**src/rtl/dct_block_scheduler_pkg.sv**
```systemverilog
// rtl/dct_block_scheduler_pkg.sv - shared types and defaults for the DCT block scheduler
// Purpose : scheduler state encoding, parameter defaults and block geometry.
// Ports   : none (package).
package dct_block_scheduler_pkg;

    typedef enum logic [1:0] {
        ST_IDLE      = 2'd0,
        ST_RESET_DCT = 2'd1,
        ST_RUN       = 2'd2
    } sched_state_e;

    localparam int NUM_SLOTS_DEF      = 4;
    localparam int RESET_HOLD_DEF     = 2;
    localparam int TIMEOUT_CYCLES_DEF = 1024;

    // Bytes per source slot; the engine's 6-bit fetch address spans one slot.
    localparam int BLOCK_SIZE = 64;

    // Output ping-pong banks.
    localparam int NUM_BANKS = 2;

endpackage

```
**src/rtl/dct_sched_watchdog.sv**
```systemverilog
// rtl/dct_sched_watchdog.sv - RUN-state timeout counter for the DCT block scheduler
// Purpose : counts consecutive cycles spent in RUN and flags expiry on the
//           TIMEOUT_CYCLES-th such cycle. Counter returns to zero whenever
//           the scheduler is outside RUN, so every RUN entry starts fresh.
// Ports   : clock      - rising-edge clock
//           nreset     - asynchronous active-low reset
//           run_i      - scheduler is in RUN this cycle
//           expired_o  - this is the last permitted RUN cycle
module dct_sched_watchdog
    import dct_block_scheduler_pkg::*;
#(
    parameter int TIMEOUT_CYCLES = TIMEOUT_CYCLES_DEF
) (
    input  logic clock,
    input  logic nreset,
    input  logic run_i,
    output logic expired_o
);

    localparam int CW = $clog2(TIMEOUT_CYCLES + 1);

    logic [CW-1:0] cnt_q;
    logic [CW-1:0] cnt_d;

    assign expired_o = run_i && (cnt_q == CW'(TIMEOUT_CYCLES - 1));

    always_comb begin
        cnt_d = cnt_q;
        if (!run_i) begin
            cnt_d = '0;
        end else if (!expired_o) begin
            cnt_d = cnt_q + CW'(1);
        end
    end

    always_ff @(posedge clock or negedge nreset) begin
        if (!nreset) begin
            cnt_q <= '0;
        end else begin
            cnt_q <= cnt_d;
        end
    end

endmodule

```
**src/rtl/dct_block_scheduler.sv**
```systemverilog
// rtl/dct_block_scheduler.sv - slot/bank scheduler driving a DCT engine
// Purpose : tracks source slots written by upstream, runs the DCT engine
//           once per pending slot (reset pulse, then run until finished),
//           and ping-pongs the two output banks with downstream.
//           Optional RUN watchdog enabled by defining DCT_SCHED_TIMEOUT_EN.
// Ports   : clock, nreset                       - clock, async active-low reset
//           in_block_valid, in_slot, in_full,
//           overflow                            - upstream slot handshake
//           dct_nreset, dct_finished,
//           src_slot, dst_bank                  - DCT engine control/addressing
//           out_bank, out_block_valid,
//           out_block_ack                       - downstream bank handshake
//           busy, blocks_done, timeout_err      - status
module dct_block_scheduler
    import dct_block_scheduler_pkg::*;
#(
    parameter int NUM_SLOTS      = NUM_SLOTS_DEF,
    parameter int RESET_HOLD     = RESET_HOLD_DEF,
    parameter int TIMEOUT_CYCLES = TIMEOUT_CYCLES_DEF
) (
    input  logic                         clock,
    input  logic                         nreset,
    input  logic                         in_block_valid,
    output logic [$clog2(NUM_SLOTS)-1:0] in_slot,
    output logic                         in_full,
    output logic                         overflow,
    output logic                         dct_nreset,
    input  logic                         dct_finished,
    output logic [$clog2(NUM_SLOTS)-1:0] src_slot,
    output logic                         dst_bank,
    output logic                         out_bank,
    output logic                         out_block_valid,
    input  logic                         out_block_ack,
    output logic                         busy,
    output logic [15:0]                  blocks_done,
    output logic                         timeout_err
);

    localparam int SW = $clog2(NUM_SLOTS);
    localparam int CW = $clog2(NUM_SLOTS + 1);
    localparam int HW = $clog2(RESET_HOLD + 1);

    if (NUM_SLOTS < 2 || NUM_SLOTS > 8 || (NUM_SLOTS & (NUM_SLOTS - 1)) != 0 ||
        RESET_HOLD < 1 || TIMEOUT_CYCLES < 1) begin : g_param_check
        $error("dct_block_scheduler: illegal parameter value");
    end

    sched_state_e  state_q;
    logic [CW-1:0] cnt_q, cnt_d;
    logic [1:0]    banks_q, banks_d;
    logic [SW-1:0] in_slot_q;
    logic [SW-1:0] src_slot_q;
    logic          dst_bank_q;
    logic          out_bank_q;
    logic          overflow_q;
    logic          dct_nreset_q;
    logic [15:0]   blocks_done_q;
    logic [HW-1:0] hold_q;

    logic accept;
    logic retire;
    logic drop;
    logic ack_take;
    logic wd_expired;

    // Upstream writes are refused outright when every slot is pending; a
    // retire in the same cycle does not make room until the next cycle.
    assign accept   = in_block_valid && (cnt_q != CW'(NUM_SLOTS));
    assign retire   = (state_q == ST_RUN) && dct_finished;
    // A finishing engine beats a simultaneous watchdog expiry.
    assign drop     = (state_q == ST_RUN) && !dct_finished && wd_expired;
    assign ack_take = out_block_ack && (banks_q != 2'd0);

`ifdef DCT_SCHED_TIMEOUT_EN
    logic timeout_err_q;

    dct_sched_watchdog #(
        .TIMEOUT_CYCLES(TIMEOUT_CYCLES)
    ) u_watchdog (
        .clock    (clock),
        .nreset   (nreset),
        .run_i    (state_q == ST_RUN),
        .expired_o(wd_expired)
    );

    always_ff @(posedge clock or negedge nreset) begin
        if (!nreset) begin
            timeout_err_q <= 1'b0;
        end else if (drop) begin
            timeout_err_q <= 1'b1;
        end
    end

    assign timeout_err = timeout_err_q;
`else
    assign wd_expired  = 1'b0;
    assign timeout_err = 1'b0;
`endif

    always_comb begin
        cnt_d   = cnt_q + CW'(accept) - CW'(retire || drop);
        banks_d = banks_q + 2'(retire) - 2'(ack_take);
    end

    always_ff @(posedge clock or negedge nreset) begin
        if (!nreset) begin
            state_q       <= ST_IDLE;
            cnt_q         <= '0;
            banks_q       <= '0;
            in_slot_q     <= '0;
            src_slot_q    <= '0;
            dst_bank_q    <= 1'b0;
            out_bank_q    <= 1'b0;
            overflow_q    <= 1'b0;
            dct_nreset_q  <= 1'b0;
            blocks_done_q <= '0;
            hold_q        <= '0;
        end else begin
            cnt_q   <= cnt_d;
            banks_q <= banks_d;
            if (accept) begin
                in_slot_q <= in_slot_q + SW'(1);
            end
            if (in_block_valid && !accept) begin
                overflow_q <= 1'b1;
            end
            if (ack_take) begin
                out_bank_q <= ~out_bank_q;
            end

            case (state_q)
                ST_IDLE: begin
                    dct_nreset_q <= 1'b0;
                    if (cnt_q != '0 && banks_q < 2'(NUM_BANKS)) begin
                        state_q <= ST_RESET_DCT;
                        hold_q  <= '0;
                    end
                end
                ST_RESET_DCT: begin
                    if (hold_q == HW'(RESET_HOLD - 1)) begin
                        state_q      <= ST_RUN;
                        dct_nreset_q <= 1'b1;
                    end else begin
                        hold_q <= hold_q + HW'(1);
                    end
                end
                ST_RUN: begin
                    if (retire || drop) begin
                        state_q      <= ST_IDLE;
                        dct_nreset_q <= 1'b0;
                        src_slot_q   <= src_slot_q + SW'(1);
                    end
                    if (retire) begin
                        dst_bank_q    <= ~dst_bank_q;
                        blocks_done_q <= blocks_done_q + 16'd1;
                    end
                end
                default: begin
                    state_q      <= ST_IDLE;
                    dct_nreset_q <= 1'b0;
                end
            endcase
        end
    end

    assign in_slot         = in_slot_q;
    assign in_full         = (cnt_q == CW'(NUM_SLOTS));
    assign overflow        = overflow_q;
    assign dct_nreset      = dct_nreset_q;
    assign src_slot        = src_slot_q;
    assign dst_bank        = dst_bank_q;
    assign out_bank        = out_bank_q;
    assign out_block_valid = (banks_q != 2'd0);
    assign busy            = (state_q != ST_IDLE);
    assign blocks_done     = blocks_done_q;

endmodule
```
**config.mk**
```make
export PLATFORM = ihp-sg13g2
export DESIGN_NAME = dct_block_scheduler
export DESIGN_NICKNAME = d
export VERILOG_FILES = /design/src/rtl/dct_block_scheduler_pkg.sv /design/src/rtl/dct_sched_watchdog.sv /design/src/rtl/dct_block_scheduler.sv
export SDC_FILE = /design/constraint.sdc
export NUM_CORES = 1
export LEC_CHECK = 0
export BUFFER_PORTS_ARGS = -buffer_cell sg13g2_buf_2
export CAP_MARGIN = 20
export CORE_MARGIN = 17
export CORE_UTILIZATION = 45
export CTS_CLUSTER_DIAMETER = 30
export DETAILED_ROUTE_END_ITERATION = 10
export GPL_TIMING_DRIVEN = 0
export PLACE_DENSITY = 0.74
export SLEW_MARGIN = 20
export SYNTH_ARGS = -nofsm -noshare
export SYNTH_HDL_FRONTEND = slang
export SYNTH_SLANG_ARGS = --single-unit
```
**constraint.sdc**
```tcl
create_clock -name clock -period 1.25 [get_ports clock]
set_input_delay 0.1875 -clock clock [delete_from_list [all_inputs] [get_ports clock]]
set_output_delay 0.1875 -clock clock [all_outputs]
set_load 0.05 [all_outputs]
```
**ihp-sg13g2_excerpts/config.mk**
```make
# From ihp-sg13g2/config.mk (excerpt)
# A value set with ?= is a default, which the design's own settings replace.
export DONT_USE_CELLS += \
sg13g2_lgcp_1 \
sg13g2_sighold \
sg13g2_slgcp_1 \
sg13g2_dfrbp_2
export IO_PLACER_V ?= Metal2
export IO_PLACER_H ?= Metal3
export MIN_ROUTING_LAYER    ?= Metal2
export MAX_ROUTING_LAYER    ?= Metal5
```
**ihp-sg13g2_excerpts/tech.lef**
```lef
# From ihp-sg13g2/lef/sg13g2_tech.lef (excerpt)
LAYER Metal2
  TYPE ROUTING ;
  DIRECTION VERTICAL ;
  PITCH 0.48 ;
  WIDTH 0.20 ;
END Metal2
LAYER Metal3
  TYPE ROUTING ;
  DIRECTION HORIZONTAL ;
  PITCH 0.42 ;
  WIDTH 0.20 ;
END Metal3
LAYER Metal4
  TYPE ROUTING ;
  DIRECTION VERTICAL ;
  PITCH 0.48 ;
  WIDTH 0.20 ;
END Metal4
LAYER Metal5
  TYPE ROUTING ;
  DIRECTION HORIZONTAL ;
  PITCH 0.42 ;
  WIDTH 0.20 ;
END Metal5
# From ihp-sg13g2/lef/sg13g2_stdcell.lef (excerpt)
SITE CoreSite
  CLASS CORE ;
  SIZE 0.48 BY 3.78 ;
END CoreSite
```
**ihp-sg13g2_excerpts/setRC.tcl**
```tcl
# From ihp-sg13g2/setRC.tcl (excerpt)
# kohm/um and pF/um, for estimates until the routed wires are extracted.
set_layer_rc -layer Metal2 -resistance 2.53519E-03 -capacitance 1.69121E-04
set_layer_rc -layer Metal3 -resistance 1.54329E-03 -capacitance 1.82832E-04
set_layer_rc -layer Metal4 -resistance 6.31424E-04 -capacitance 1.66454E-04
set_layer_rc -layer Metal5 -resistance 6.84051E-04 -capacitance 8.57431E-05
set_wire_rc -signal -resistance 2.07259E-03 -capacitance 1.73072E-04
set_wire_rc -clock -resistance 2.48603E-03 -capacitance 1.44812E-04
```
**ihp-sg13g2_excerpts/cells.lib**
```liberty
/* Parts of the Liberty data used for synthesis and timing (excerpt, values as in the source).
   Cells: for some kinds of gate, the type with the most instances after synthesis (run 1). Some
   cells of the worst setup path after synthesis (run 1) are included. Some of that path's arcs have
   their delay table, with only the index points near the path's slews and loads. Where several
   tables fit an arc's edges, the slowest sets its delay; tables that set no delay on this path are
   left out. The other tables are samples, cut to their first index points. Other cells, attributes
   and tables are omitted. */
/* ihp-sg13g2/lib/sg13g2_stdcell_typ_1p20V_25C.lib */
library (sg13g2_stdcell_typ_1p20V_25C) {
  delay_model : table_lookup;
  capacitive_load_unit (1,pf);
  leakage_power_unit : "1pW";
  time_unit : "1ns";
  voltage_unit : "1V";
  nom_temperature : 25;
  nom_voltage : 1.2;
  operating_conditions (sg13g2_stdcell_typ_1p20V_25C) {
    process : 1;
    temperature : 25;
    voltage : 1.2;
  }
  lu_table_template (TIMING_DELAY_7x7ds1) {
    variable_1 : input_net_transition;
    variable_2 : total_output_net_capacitance;
  }
  power_lut_template (passive_POWER_7x1ds1) {
    variable_1 : input_transition_time;
  }
  cell (sg13g2_dfrbpq_1) {
    area : 48.9888;
    cell_leakage_power : 510.516;
    pin (Q) {
      direction : "output";
      function : "IQ";
      max_capacitance : 0.3;
      timing () {
        related_pin : "CLK";
        timing_sense : non_unate;
        timing_type : rising_edge;
        cell_rise (TIMING_DELAY_7x7ds1) {
          index_1 ("0.0186, 0.0966");
          index_2 ("0.0234, 0.039, 0.0648");
          values ( \
            "0.221556, 0.264872, 0.336742", \
            "0.259702, 0.303134, 0.374646" \
          );
        }
      }
    }
    pin (CLK) {
      direction : "input";
      capacitance : 0.00276968;
      rise_capacitance : 0.00296935;
      fall_capacitance : 0.00253673;
      internal_power () {
        rise_power (passive_POWER_7x1ds1) {
          index_1 ("0.0186, 0.0966");
          values ( \
            "0.0110468, 0.0106605" \
          );
        }
      }
    }
    pin (D) {
      direction : "input";
      capacitance : 0.00141962;
      rise_capacitance : 0.00140953;
      fall_capacitance : 0.00142972;
    }
    pin (RESET_B) {
      direction : "input";
      capacitance : 0.00508666;
      rise_capacitance : 0.00509659;
      fall_capacitance : 0.00507838;
    }
    ff (IQ,IQN) {
      clear : "RESET_B'";
      clocked_on : "CLK";
      next_state : "D";
    }
  }
  cell (sg13g2_nand2_1) {
    area : 7.2576;
    cell_leakage_power : 81.2456;
    pin (Y) {
      direction : "output";
      function : "!(A*B)";
      max_capacitance : 0.3;
    }
    pin (A) {
      direction : "input";
      capacitance : 0.00288593;
      rise_capacitance : 0.00292764;
      fall_capacitance : 0.00284422;
    }
    pin (B) {
      direction : "input";
      capacitance : 0.00297812;
      rise_capacitance : 0.00309603;
      fall_capacitance : 0.0028602;
    }
  }
  cell (sg13g2_nand4_1) {
    area : 10.8864;
    pin (Y) {
      direction : "output";
      function : "!(A*B*C*D)";
      max_capacitance : 0.3;
      timing () {
        related_pin : "C";
        timing_sense : negative_unate;
        timing_type : combinational;
        cell_fall (TIMING_DELAY_7x7ds1) {
          index_1 ("0.3294, 0.6408, 1.263");
          index_2 ("0.001, 0.0234, 0.039");
          values ( \
            "0.149237, 0.359991, 0.487556", \
            "0.184844, 0.43981, 0.57861", \
            "0.231357, 0.56474, 0.728882" \
          );
        }
      }
    }
    pin (A) {
      direction : "input";
      capacitance : 0.00287103;
      rise_capacitance : 0.00290247;
      fall_capacitance : 0.00283958;
    }
    pin (B) {
      direction : "input";
      capacitance : 0.00301034;
      rise_capacitance : 0.00310698;
      fall_capacitance : 0.00291369;
    }
    pin (C) {
      direction : "input";
      capacitance : 0.00302907;
      rise_capacitance : 0.00313842;
      fall_capacitance : 0.00291972;
    }
    pin (D) {
      direction : "input";
      capacitance : 0.00299934;
      rise_capacitance : 0.00312127;
      fall_capacitance : 0.00287742;
    }
  }
  cell (sg13g2_nor4_2) {
    area : 21.7728;
    pin (Y) {
      direction : "output";
      function : "!(A+B+C+D)";
      max_capacitance : 0.6;
      timing () {
        related_pin : "C";
        timing_sense : negative_unate;
        timing_type : combinational;
        cell_rise (TIMING_DELAY_7x7ds1) {
          index_1 ("0.0966, 0.174, 0.3294");
          index_2 ("0.001, 0.0468");
          values ( \
            "0.115165, 0.392629", \
            "0.13108, 0.416917", \
            "0.153907, 0.466131" \
          );
        }
      }
    }
    pin (A) {
      direction : "input";
      capacitance : 0.00575888;
      rise_capacitance : 0.00569235;
      fall_capacitance : 0.0058254;
    }
    pin (B) {
      direction : "input";
      capacitance : 0.00571716;
      rise_capacitance : 0.00569981;
      fall_capacitance : 0.0057345;
    }
    pin (C) {
      direction : "input";
      capacitance : 0.00567206;
      rise_capacitance : 0.00570015;
      fall_capacitance : 0.00564397;
    }
    pin (D) {
      direction : "input";
      capacitance : 0.00553397;
      rise_capacitance : 0.00571868;
      fall_capacitance : 0.00534926;
    }
  }
  cell (sg13g2_xnor2_1) {
    area : 14.5152;
    cell_leakage_power : 194.767;
    pin (Y) {
      direction : "output";
      function : "!(A^B)";
      max_capacitance : 0.3;
      timing () {
        related_pin : "B";
        timing_sense : positive_unate;
        timing_type : combinational;
        when : "A";
        cell_fall (TIMING_DELAY_7x7ds1) {
          index_1 ("0.0966, 0.174");
          index_2 ("0.001, 0.0234");
          values ( \
            "0.103958, 0.197621", \
            "0.124748, 0.219568" \
          );
        }
      }
    }
    pin (A) {
      direction : "input";
      capacitance : 0.00562179;
      rise_capacitance : 0.00565498;
      fall_capacitance : 0.0055886;
    }
    pin (B) {
      direction : "input";
      capacitance : 0.00508831;
      rise_capacitance : 0.00510961;
      fall_capacitance : 0.00506701;
    }
  }
}
```
Cells and area after synthesis (run 1), for the excerpt's cell types --
Instances and area:
- dfrbpq_1 | count 33, total area 1616.6 um^2
- xnor2_1 | count 23, total area 333.8 um^2
- nand2_1 | count 11, total area 79.8 um^2
- nand4_1 | count 2, total area 21.8 um^2
- nor4_2 | count 1, total area 21.8 um^2
- types not in the excerpt (21) | count 65, total area 622.3 um^2
- all cells | count 135, total area 2696.2 um^2

Cell delays on the worst setup path before layout (run 1) --
OpenSTA, ideal clock, no wires.
Launch: path type register -> register, clock arrival at the launching flip-flop 0.0000 ns
Arc by arc:
- dfrbpq_1 | timing arc CLK -> Q, transitions rise -> rise, input transition 0.0000 ns, fanout 4, load capacitance 0.0615 pF, arc delay 0.3185 ns, output arrival 0.3185 ns
- nand2_1 | timing arc A -> Y, transitions rise -> fall, input transition 0.2558 ns, fanout 3, load capacitance 0.0115 pF, arc delay 0.1481 ns, output arrival 0.4667 ns
- nor4_2 | timing arc C -> Y, transitions fall -> rise, input transition 0.1158 ns, fanout 10, load capacitance 0.0329 pF, arc delay 0.3138 ns, output arrival 0.7804 ns
- nand4_1 | timing arc C -> Y, transitions rise -> fall, input transition 0.3349 ns, fanout 1, load capacitance 0.0051 pF, arc delay 0.1883 ns, output arrival 0.9687 ns
- xnor2_1 | timing arc B -> Y, transitions fall -> fall, input transition 0.1279 ns, fanout 1, load capacitance 0.0014 pF, arc delay 0.1142 ns, output arrival 1.0828 ns
End of the path: data arrival time 1.0828 ns, data required time 1.1204 ns, slack 0.0376 ns

==> results.yml, run 1 <==
place:
  detailedPlace.worstSlack_ns: -0.0203
  io_buffers: 31
  gp_routability_congestion: 0.506
  post-dp-hpwl_microns: 3300
worst_setup_path:
  startpoint_of_the_worst_slack_reg_to_reg_timing_path: "state_q[0]"
  r2r_cells: 6
  setup.worst_path.start_class: "flip-flop"
  critical_path.cell_chain: "nand3b_1 -> buf_4 -> nor4_2 -> buf_4 -> nand4_1 -> xnor2_1"
  max_incr_delay_on_cp_ns: 0.23
  critical_path.reg2reg.endpoint: "blocks_done[12]"
  timing.critical_path.slowest_stage_cell: "sg13g2_dfrbpq_1"
  timing.critical_path.max_delay_family: "simple AND/OR/NAND/NOR gates"
  cp_data_required_time_ns: 1.35
  worst-path-buf-inv: 2
  crit_top_cell: "sg13g2_buf_4"
  setup.worst_path.class: "reg2reg"
  regToRegSetupSlack_ns: 0.10
  end_kind: "flip-flop"
  crit_fanout: 8
  data_arrival_time_at_the_worst_slack_endpoint_ns: 1.25
synth:
  post_synth_num_cell_types: 26
  synth_seq_cells: 33
  synth-main-ff-cell: "sg13g2_dfrbpq_1"
  number_of_cells_produced_by_synthesis: 135
  synth_nets: 140
  yosys-top-cells-count: "33 x sg13g2_dfrbpq_1, 23 x sg13g2_xnor2_1, 11 x sg13g2_nand2_1"
  synth_area_per_cell_sq_um: 20.0
  yosysTopAreaCell: "sg13g2_dfrbpq_1"
  synth_area_leaders: "sg13g2_dfrbpq_1 60%, sg13g2_xnor2_1 12%, sg13g2_nand2_1 3.0%"
  synth_warnings: 1
  post_synth_design_cell_area_sq_um: 2700
  synth_top_area_frac: 0.600
  synth_sequential_area_ratio: 0.600
  synth_most_common_cell: "sg13g2_dfrbpq_1"
detailed_routing:
  wl_metal4_microns: 11
  first_pass_iters: 4
  route.vias.total: 1089
  antenna_violating_nets_remaining: 0
  metal2_length_microns: 2430
  detail_route.iter0.violations: 85
  drt-wirelength-per-cell_microns: 22.9
  detailroute.wirelength.metal3_microns: 2000
  drt_drc_violations_left: 0
  route.final.wire_length_microns: 4440
  routed_via_density: 5.61
power_and_ir_drop:
  ir_drop_uv: 6660
  power_switching_uw: 1090
  power_density_nw_per_um2: 1100
  power.static_leakage_uw: 0.158
  netSwitchingFraction: 0.303
  combPwrFrac: 0.289
  share_seq_of_total_power: 0.563
  p_total_uw: 3580
  power_report.internal_total_uw: 2500
  share_clk_of_total_power: 0.148
clock_network:
  cts_clock_pin_slew_for_the_worst_setup_and_hold_paths_ns: 0.04
  cts_root_buf: "sg13g2_buf_4"
  postCtsHoldBufs: 0
  cts_tree: "done"
  clock_sink_count: 33
  ctsLongestPathBuffers: 2
  insertion_delay_ns: 0.21
  h-tree-depth: 3
  number_of_cts_inserted_buffers: 9
layout:
  fin_util: 0.588
  antenna_cells_inserted: 0
  layout-drive-gt1-share: 0.227
  area_growth_pct: 20.3
  multi_input_area_sq_um: 1010
  sequential_cell_area_sq_um: 1620
  finalNetCount: 194
  num-fill-cells: 300
sta:
  timing.hold.ws_ns: 0.200
  hold_viol: 0
  worst_pin_slew_ns: 0.229
  layout_worst_path_cycle_share: 0.920
  final_critical_path_setup_slack_ns: 0.100
  maxClockFrequency_mhz: 870
  post-route-min-period_ns: 1.15
  slew_headroom: 0.909
  fin_worst_skew_ns: 0.00359
  pins_over_their_fanout_limit: 0
  final-max-slew-violation-count: 0
  setup_viol: 0
  setup-tns-final_ns: 0
die:
  die-area_sq_um: 12400
  initial_utilization: 0.489
  floorplan.io_pins: 33
  placementRows: 19
  taps: 0
  core_region_area_sq_um: 5520
  dieHeight_microns: 111
  dieWidth_microns: 111
global_route:
  grt_util_all_layers: 0.0533
  vias_in_the_first_global_route: 1163
  grt_start_max_net_pins: 9
  gr-total-overflow: 0
  first_pass_grt_wire_length_microns: 7230
  antenna_violations_before_repair: 0
min_path:
  min_to: "out_bank"
  worst_hold_path_type: "in2reg"
  hold_start: "out_block_ack"
  holdPathStages: 3
outcome:
  status: "finished clean"
job:
  cap_viol_max_count: 0
what timing repair did:
action / 4_1_cts / 5_1_grt
pin swaps: 0 / 1
gates cloned: 0 / 0
setup buffers: 0 / 4
gates resized for setup: 1 / 2
setup endpoints to repair: 2 / 9
metrics by stage:
stage / cells / instance area [sq um]
6_report: 194 / 3240
5_1_grt: 194 / 3240
4_1_cts: 190 / 3210
3_5_place_dp: 174 / 3040
3_3_place_gp: 166 / 2980
2_1_floorplan: 135 / 2700
cells by family after synthesis:
group | share of synthesized area
other cells | 0.00269
flops | 0.600
xor+xnor | 0.140
simple gates | 0.186
compound gates | 0.0478
buf+inv | 0.0236
tightest hold or removal path: stages:
cell            delay [ns]
sg13g2_buf_2          0.07
sg13g2_nand2_1        0.06
sg13g2_xnor2_1        0.06
how the worst max path moves through the flow:
stage | startpoint | end | slack (ns) | depth (start not counted)
finish | state_q[0] | blocks_done[12] | 0.10 | 6
global route | state_q[1] | blocks_done[12] | -0.006 | 6
CTS | state_q[0] | blocks_done[12] | 0.01 | 6
detailed placement | state_q[0] | blocks_done[12] | -0.02 | 6
global placement | dct_finished | blocks_done[15] | -0.04 | 6
floorplan | blocks_done[0] | blocks_done[12] | 0.04 | 4
power groups by stage:
stage               combinational, uW  sequential (uW)  clock [uW]
floorplan                         472             2280           0
global placement                  999             2010           0
detailed placement               1040             2030           0
CTS                              1050             2020         547
global route                     1120             2050         593
finish                           1030             2020         531
area by class of cell:
class	instances	share of cell area
inverters	5	0.00839
flip-flops and latches	33	0.499
repair buffers	43	0.116
clock inverters	7	0.0118
multi-input cells	92	0.311
plain buffers	4	0.0112
tie cells	1	0.00224
clock buffers	9	0.0403
metal layers:
metal / up-vias / part of all wire / track usage
Metal4: 0 / 0.0025 / 0
Metal1: 587 / - / -
Metal3: 4 / 0.45 / 0.0821
Metal5: - / 0 / 0
Metal2: 498 / 0.55 / 0.138
cell usage in the layout, fill, tap and decap left out, types with 3 or more instances in the layout:
cell	instances
sg13g2_dfrbpq_1	33
sg13g2_buf_2	32
sg13g2_xnor2_1	23
sg13g2_buf_1	13
sg13g2_inv_1	12
sg13g2_buf_4	11
sg13g2_nand2_1	11
sg13g2_nand3_1	7
sg13g2_a21oi_1	6
sg13g2_nor2_1	5
sg13g2_nor3_1	5
sg13g2_or2_1	4
sg13g2_o21ai_1	4
sg13g2_nor2b_1	4
sg13g2_and3_1	4
sg13g2_nand2b_1	3
sg13g2_xor2_1	3
flip-flops by register name (all words and copies together), names as in the netlist:
| register | flops |
|---|---|
| out_bank | 1 |
| dst_bank | 1 |
| dct_nreset | 1 |
| hold_q | 2 |
| blocks_done | 16 |
| in_slot | 2 |
| state_q | 2 |
| cnt_q | 3 |
| overflow | 1 |
| src_slot | 2 |
| banks_q | 2 |
(Power assumes the default switching activity.)
==> run 2, diff against run 1 <==
- CTS_BUF_LIST: unset -> sg13g2_buf_8
- SKIP_CTS_REPAIR_TIMING: unset -> 1
- SYNTH_HIERARCHICAL: unset -> 1
==> results.yml, run 2 <==
global_route:
  grt_start_max_net_pins: 9
  antenna_violations_before_repair: 0
  first_pass_grt_wire_length_microns: 7390
  gr-total-overflow: 0
  grt_util_all_layers: 0.0541
  vias_in_the_first_global_route: 1181
worst_setup_path:
  setup.worst_path.start_class: "flip-flop"
  regToRegSetupSlack_ns: 0.09
  data_arrival_time_at_the_worst_slack_endpoint_ns: 1.21
  startpoint_of_the_worst_slack_reg_to_reg_timing_path: "blocks_done[2]"
  cp_data_required_time_ns: 1.29
  critical_path.reg2reg.endpoint: "blocks_done[12]"
  r2r_cells: 5
  end_kind: "flip-flop"
  setup.worst_path.class: "reg2reg"
  crit_fanout: 8
clock_network:
  cts_clock_pin_slew_for_the_worst_setup_and_hold_paths_ns: 0.03
  cts_tree: "done"
  clock_sink_count: 33
  cts_root_buf: "sg13g2_buf_8"
  insertion_delay_ns: 0.17
  number_of_cts_inserted_buffers: 9
  ctsLongestPathBuffers: 2
  h-tree-depth: 3
layout:
  instances_no_fill: 194
  final_design_instance_area_without_fill_sq_um: 3330
  most-common-layout-cells: "32 x sg13g2_buf_2, 31 x sg13g2_dfrbpq_1, 23 x sg13g2_xnor2_1"
  finalNetCount: 194
  antenna_cells_inserted: 0
  area_growth_pct: 23.4
  max_ffs_per_register: 16
  most_common_library_cell_in_the_layout_ignoring_fill_and_taps: "sg13g2_buf_2"
  layout-drive-gt1-share: 0.237
sta:
  post-route-min-period_ns: 1.16
  rsz_0062_raised_after_global_routing: "true"
  worst_pin_slew_ns: 0.234
  final-max-slew-violation-count: 0
  pins_over_their_fanout_limit: 0
  slew_headroom: 0.907
  setup_viol: 0
  layout_worst_path_cycle_share: 0.928
  hold_viol: 0
  maxClockFrequency_mhz: 862
  fin_worst_skew_ns: 0.00182
synth:
  synth_area_per_cell_sq_um: 20.0
  synth_most_common_cell: "sg13g2_dfrbpq_1"
  synth_area_leaders: "sg13g2_dfrbpq_1 60%, sg13g2_xnor2_1 12%, sg13g2_nand2_1 3.0%"
  number_of_cells_produced_by_synthesis: 135
  synth-main-ff-cell: "sg13g2_dfrbpq_1"
  synth_seq_cells: 33
  synth_warnings: 3
  yosysTopAreaCell: "sg13g2_dfrbpq_1"
  yosys-top-cells-count: "33 x sg13g2_dfrbpq_1, 23 x sg13g2_xnor2_1, 11 x sg13g2_nand2_1"
  post_synth_design_cell_area_sq_um: 2700
  synth_top_area_frac: 0.600
  synth_sequential_area_ratio: 0.600
  post_synth_num_cell_types: 26
  synth_nets: 140
detailed_routing:
  detail_route.iter0.violations: 56
  antenna_violating_nets_remaining: 0
  route.final.wire_length_microns: 4480
  route.vias.total: 1095
  drt-wirelength-per-cell_microns: 23.1
  drt_drc_violations_left: 0
  first_pass_iters: 4
  routed_via_density: 5.64
die:
  die-area_sq_um: 12400
  initial_utilization: 0.489
  dieWidth_microns: 111
  placementRows: 19
  core_region_area_sq_um: 5520
  floorplan.io_pins: 33
  taps: 0
  dieHeight_microns: 111
place:
  io_buffers: 31
  detailed_place.area_sq_um: 3040
  post-dp-hpwl_microns: 3300
  gp_routability_congestion: 0.506
  place_inst: 174
min_path:
  holdPathStages: 3
  worst_hold_path_type: "in2reg"
  hold_start: "out_block_ack"
  min_to: "out_bank"
power_and_ir_drop:
  power.static_leakage_uw: 0.156
  power_density_nw_per_um2: 1170
  ir_drop_uv: 6690
outcome:
  status: "finished clean"
job:
  cap_viol_max_count: 0
run 2: cell counts after synthesis:
Identical to the previous run, type by type.
run 2: area by class of cell:
class                      instances  area (sq um)
multi-input combinational         92          1010
inverter                           5          27.2
tie                                1          7.26
buffer                             4          36.3
clock inverter                     7          38.1
clock buffer                       9           212
sequential                        33          1620
timing repair buffer              43           377
fill                             294          2190
run 2: metrics by stage:
step | setup WS, ns | util | power [uW] | hold WS, ns | TNS [ns]
floorplan | 0.0376 | - | 2750 | 0.246 | 0
global placement | -0.0381 | 0.540 | 3010 | 0.259 | -0.0666
detailed placement | -0.0203 | 0.550 | 3080 | 0.257 | -0.0362
CTS | -0.0416 | 0.596 | 3930 | 0.243 | -0.0799
global route | -0.0144 | 0.603 | 4090 | 0.256 | -0.0181
finish | 0.0897 | 0.603 | 3900 | 0.248 | 0
run 2: routing by layer:
layer   wire length, microns  track usage
Metal2                  2460        0.141
Metal4                    19            0
Metal5                     0            0
Metal3                  1990       0.0827
run 2: power by group:
group / internal (uW) / total (uW) / switching, uW
Sequential: 1850 / 2030 / 175
Clock: 544 / 845 / 301
Combinational: 375 / 1030 / 659
run 2: cell families after synthesis:
logic type      share of synthesized area
xor+xnor                            0.140
simple gates                        0.186
buf+inv                            0.0236
compound gates                     0.0478
flops                               0.600
other cells                       0.00269
run 2: how the worst max path moves through the flow:
stage / startpoint / end / depth (start not counted)
CTS: state_q[0] / blocks_done[12] / 6
detailed placement: state_q[0] / blocks_done[12] / 6
floorplan: blocks_done[0] / blocks_done[12] / 4
global placement: dct_finished / blocks_done[15] / 6
finish: blocks_done[2] / blocks_done[12] / 5
global route: blocks_done[2] / blocks_done[12] / 5
run 2: critical path, cell delays in order, from the launching register on:
cell             delay [ns]
sg13g2_dfrbpq_1        0.23
sg13g2_nand3_1         0.17
sg13g2_nor4_2          0.23
sg13g2_buf_4           0.17
sg13g2_nand4_1         0.13
sg13g2_xnor2_1         0.11
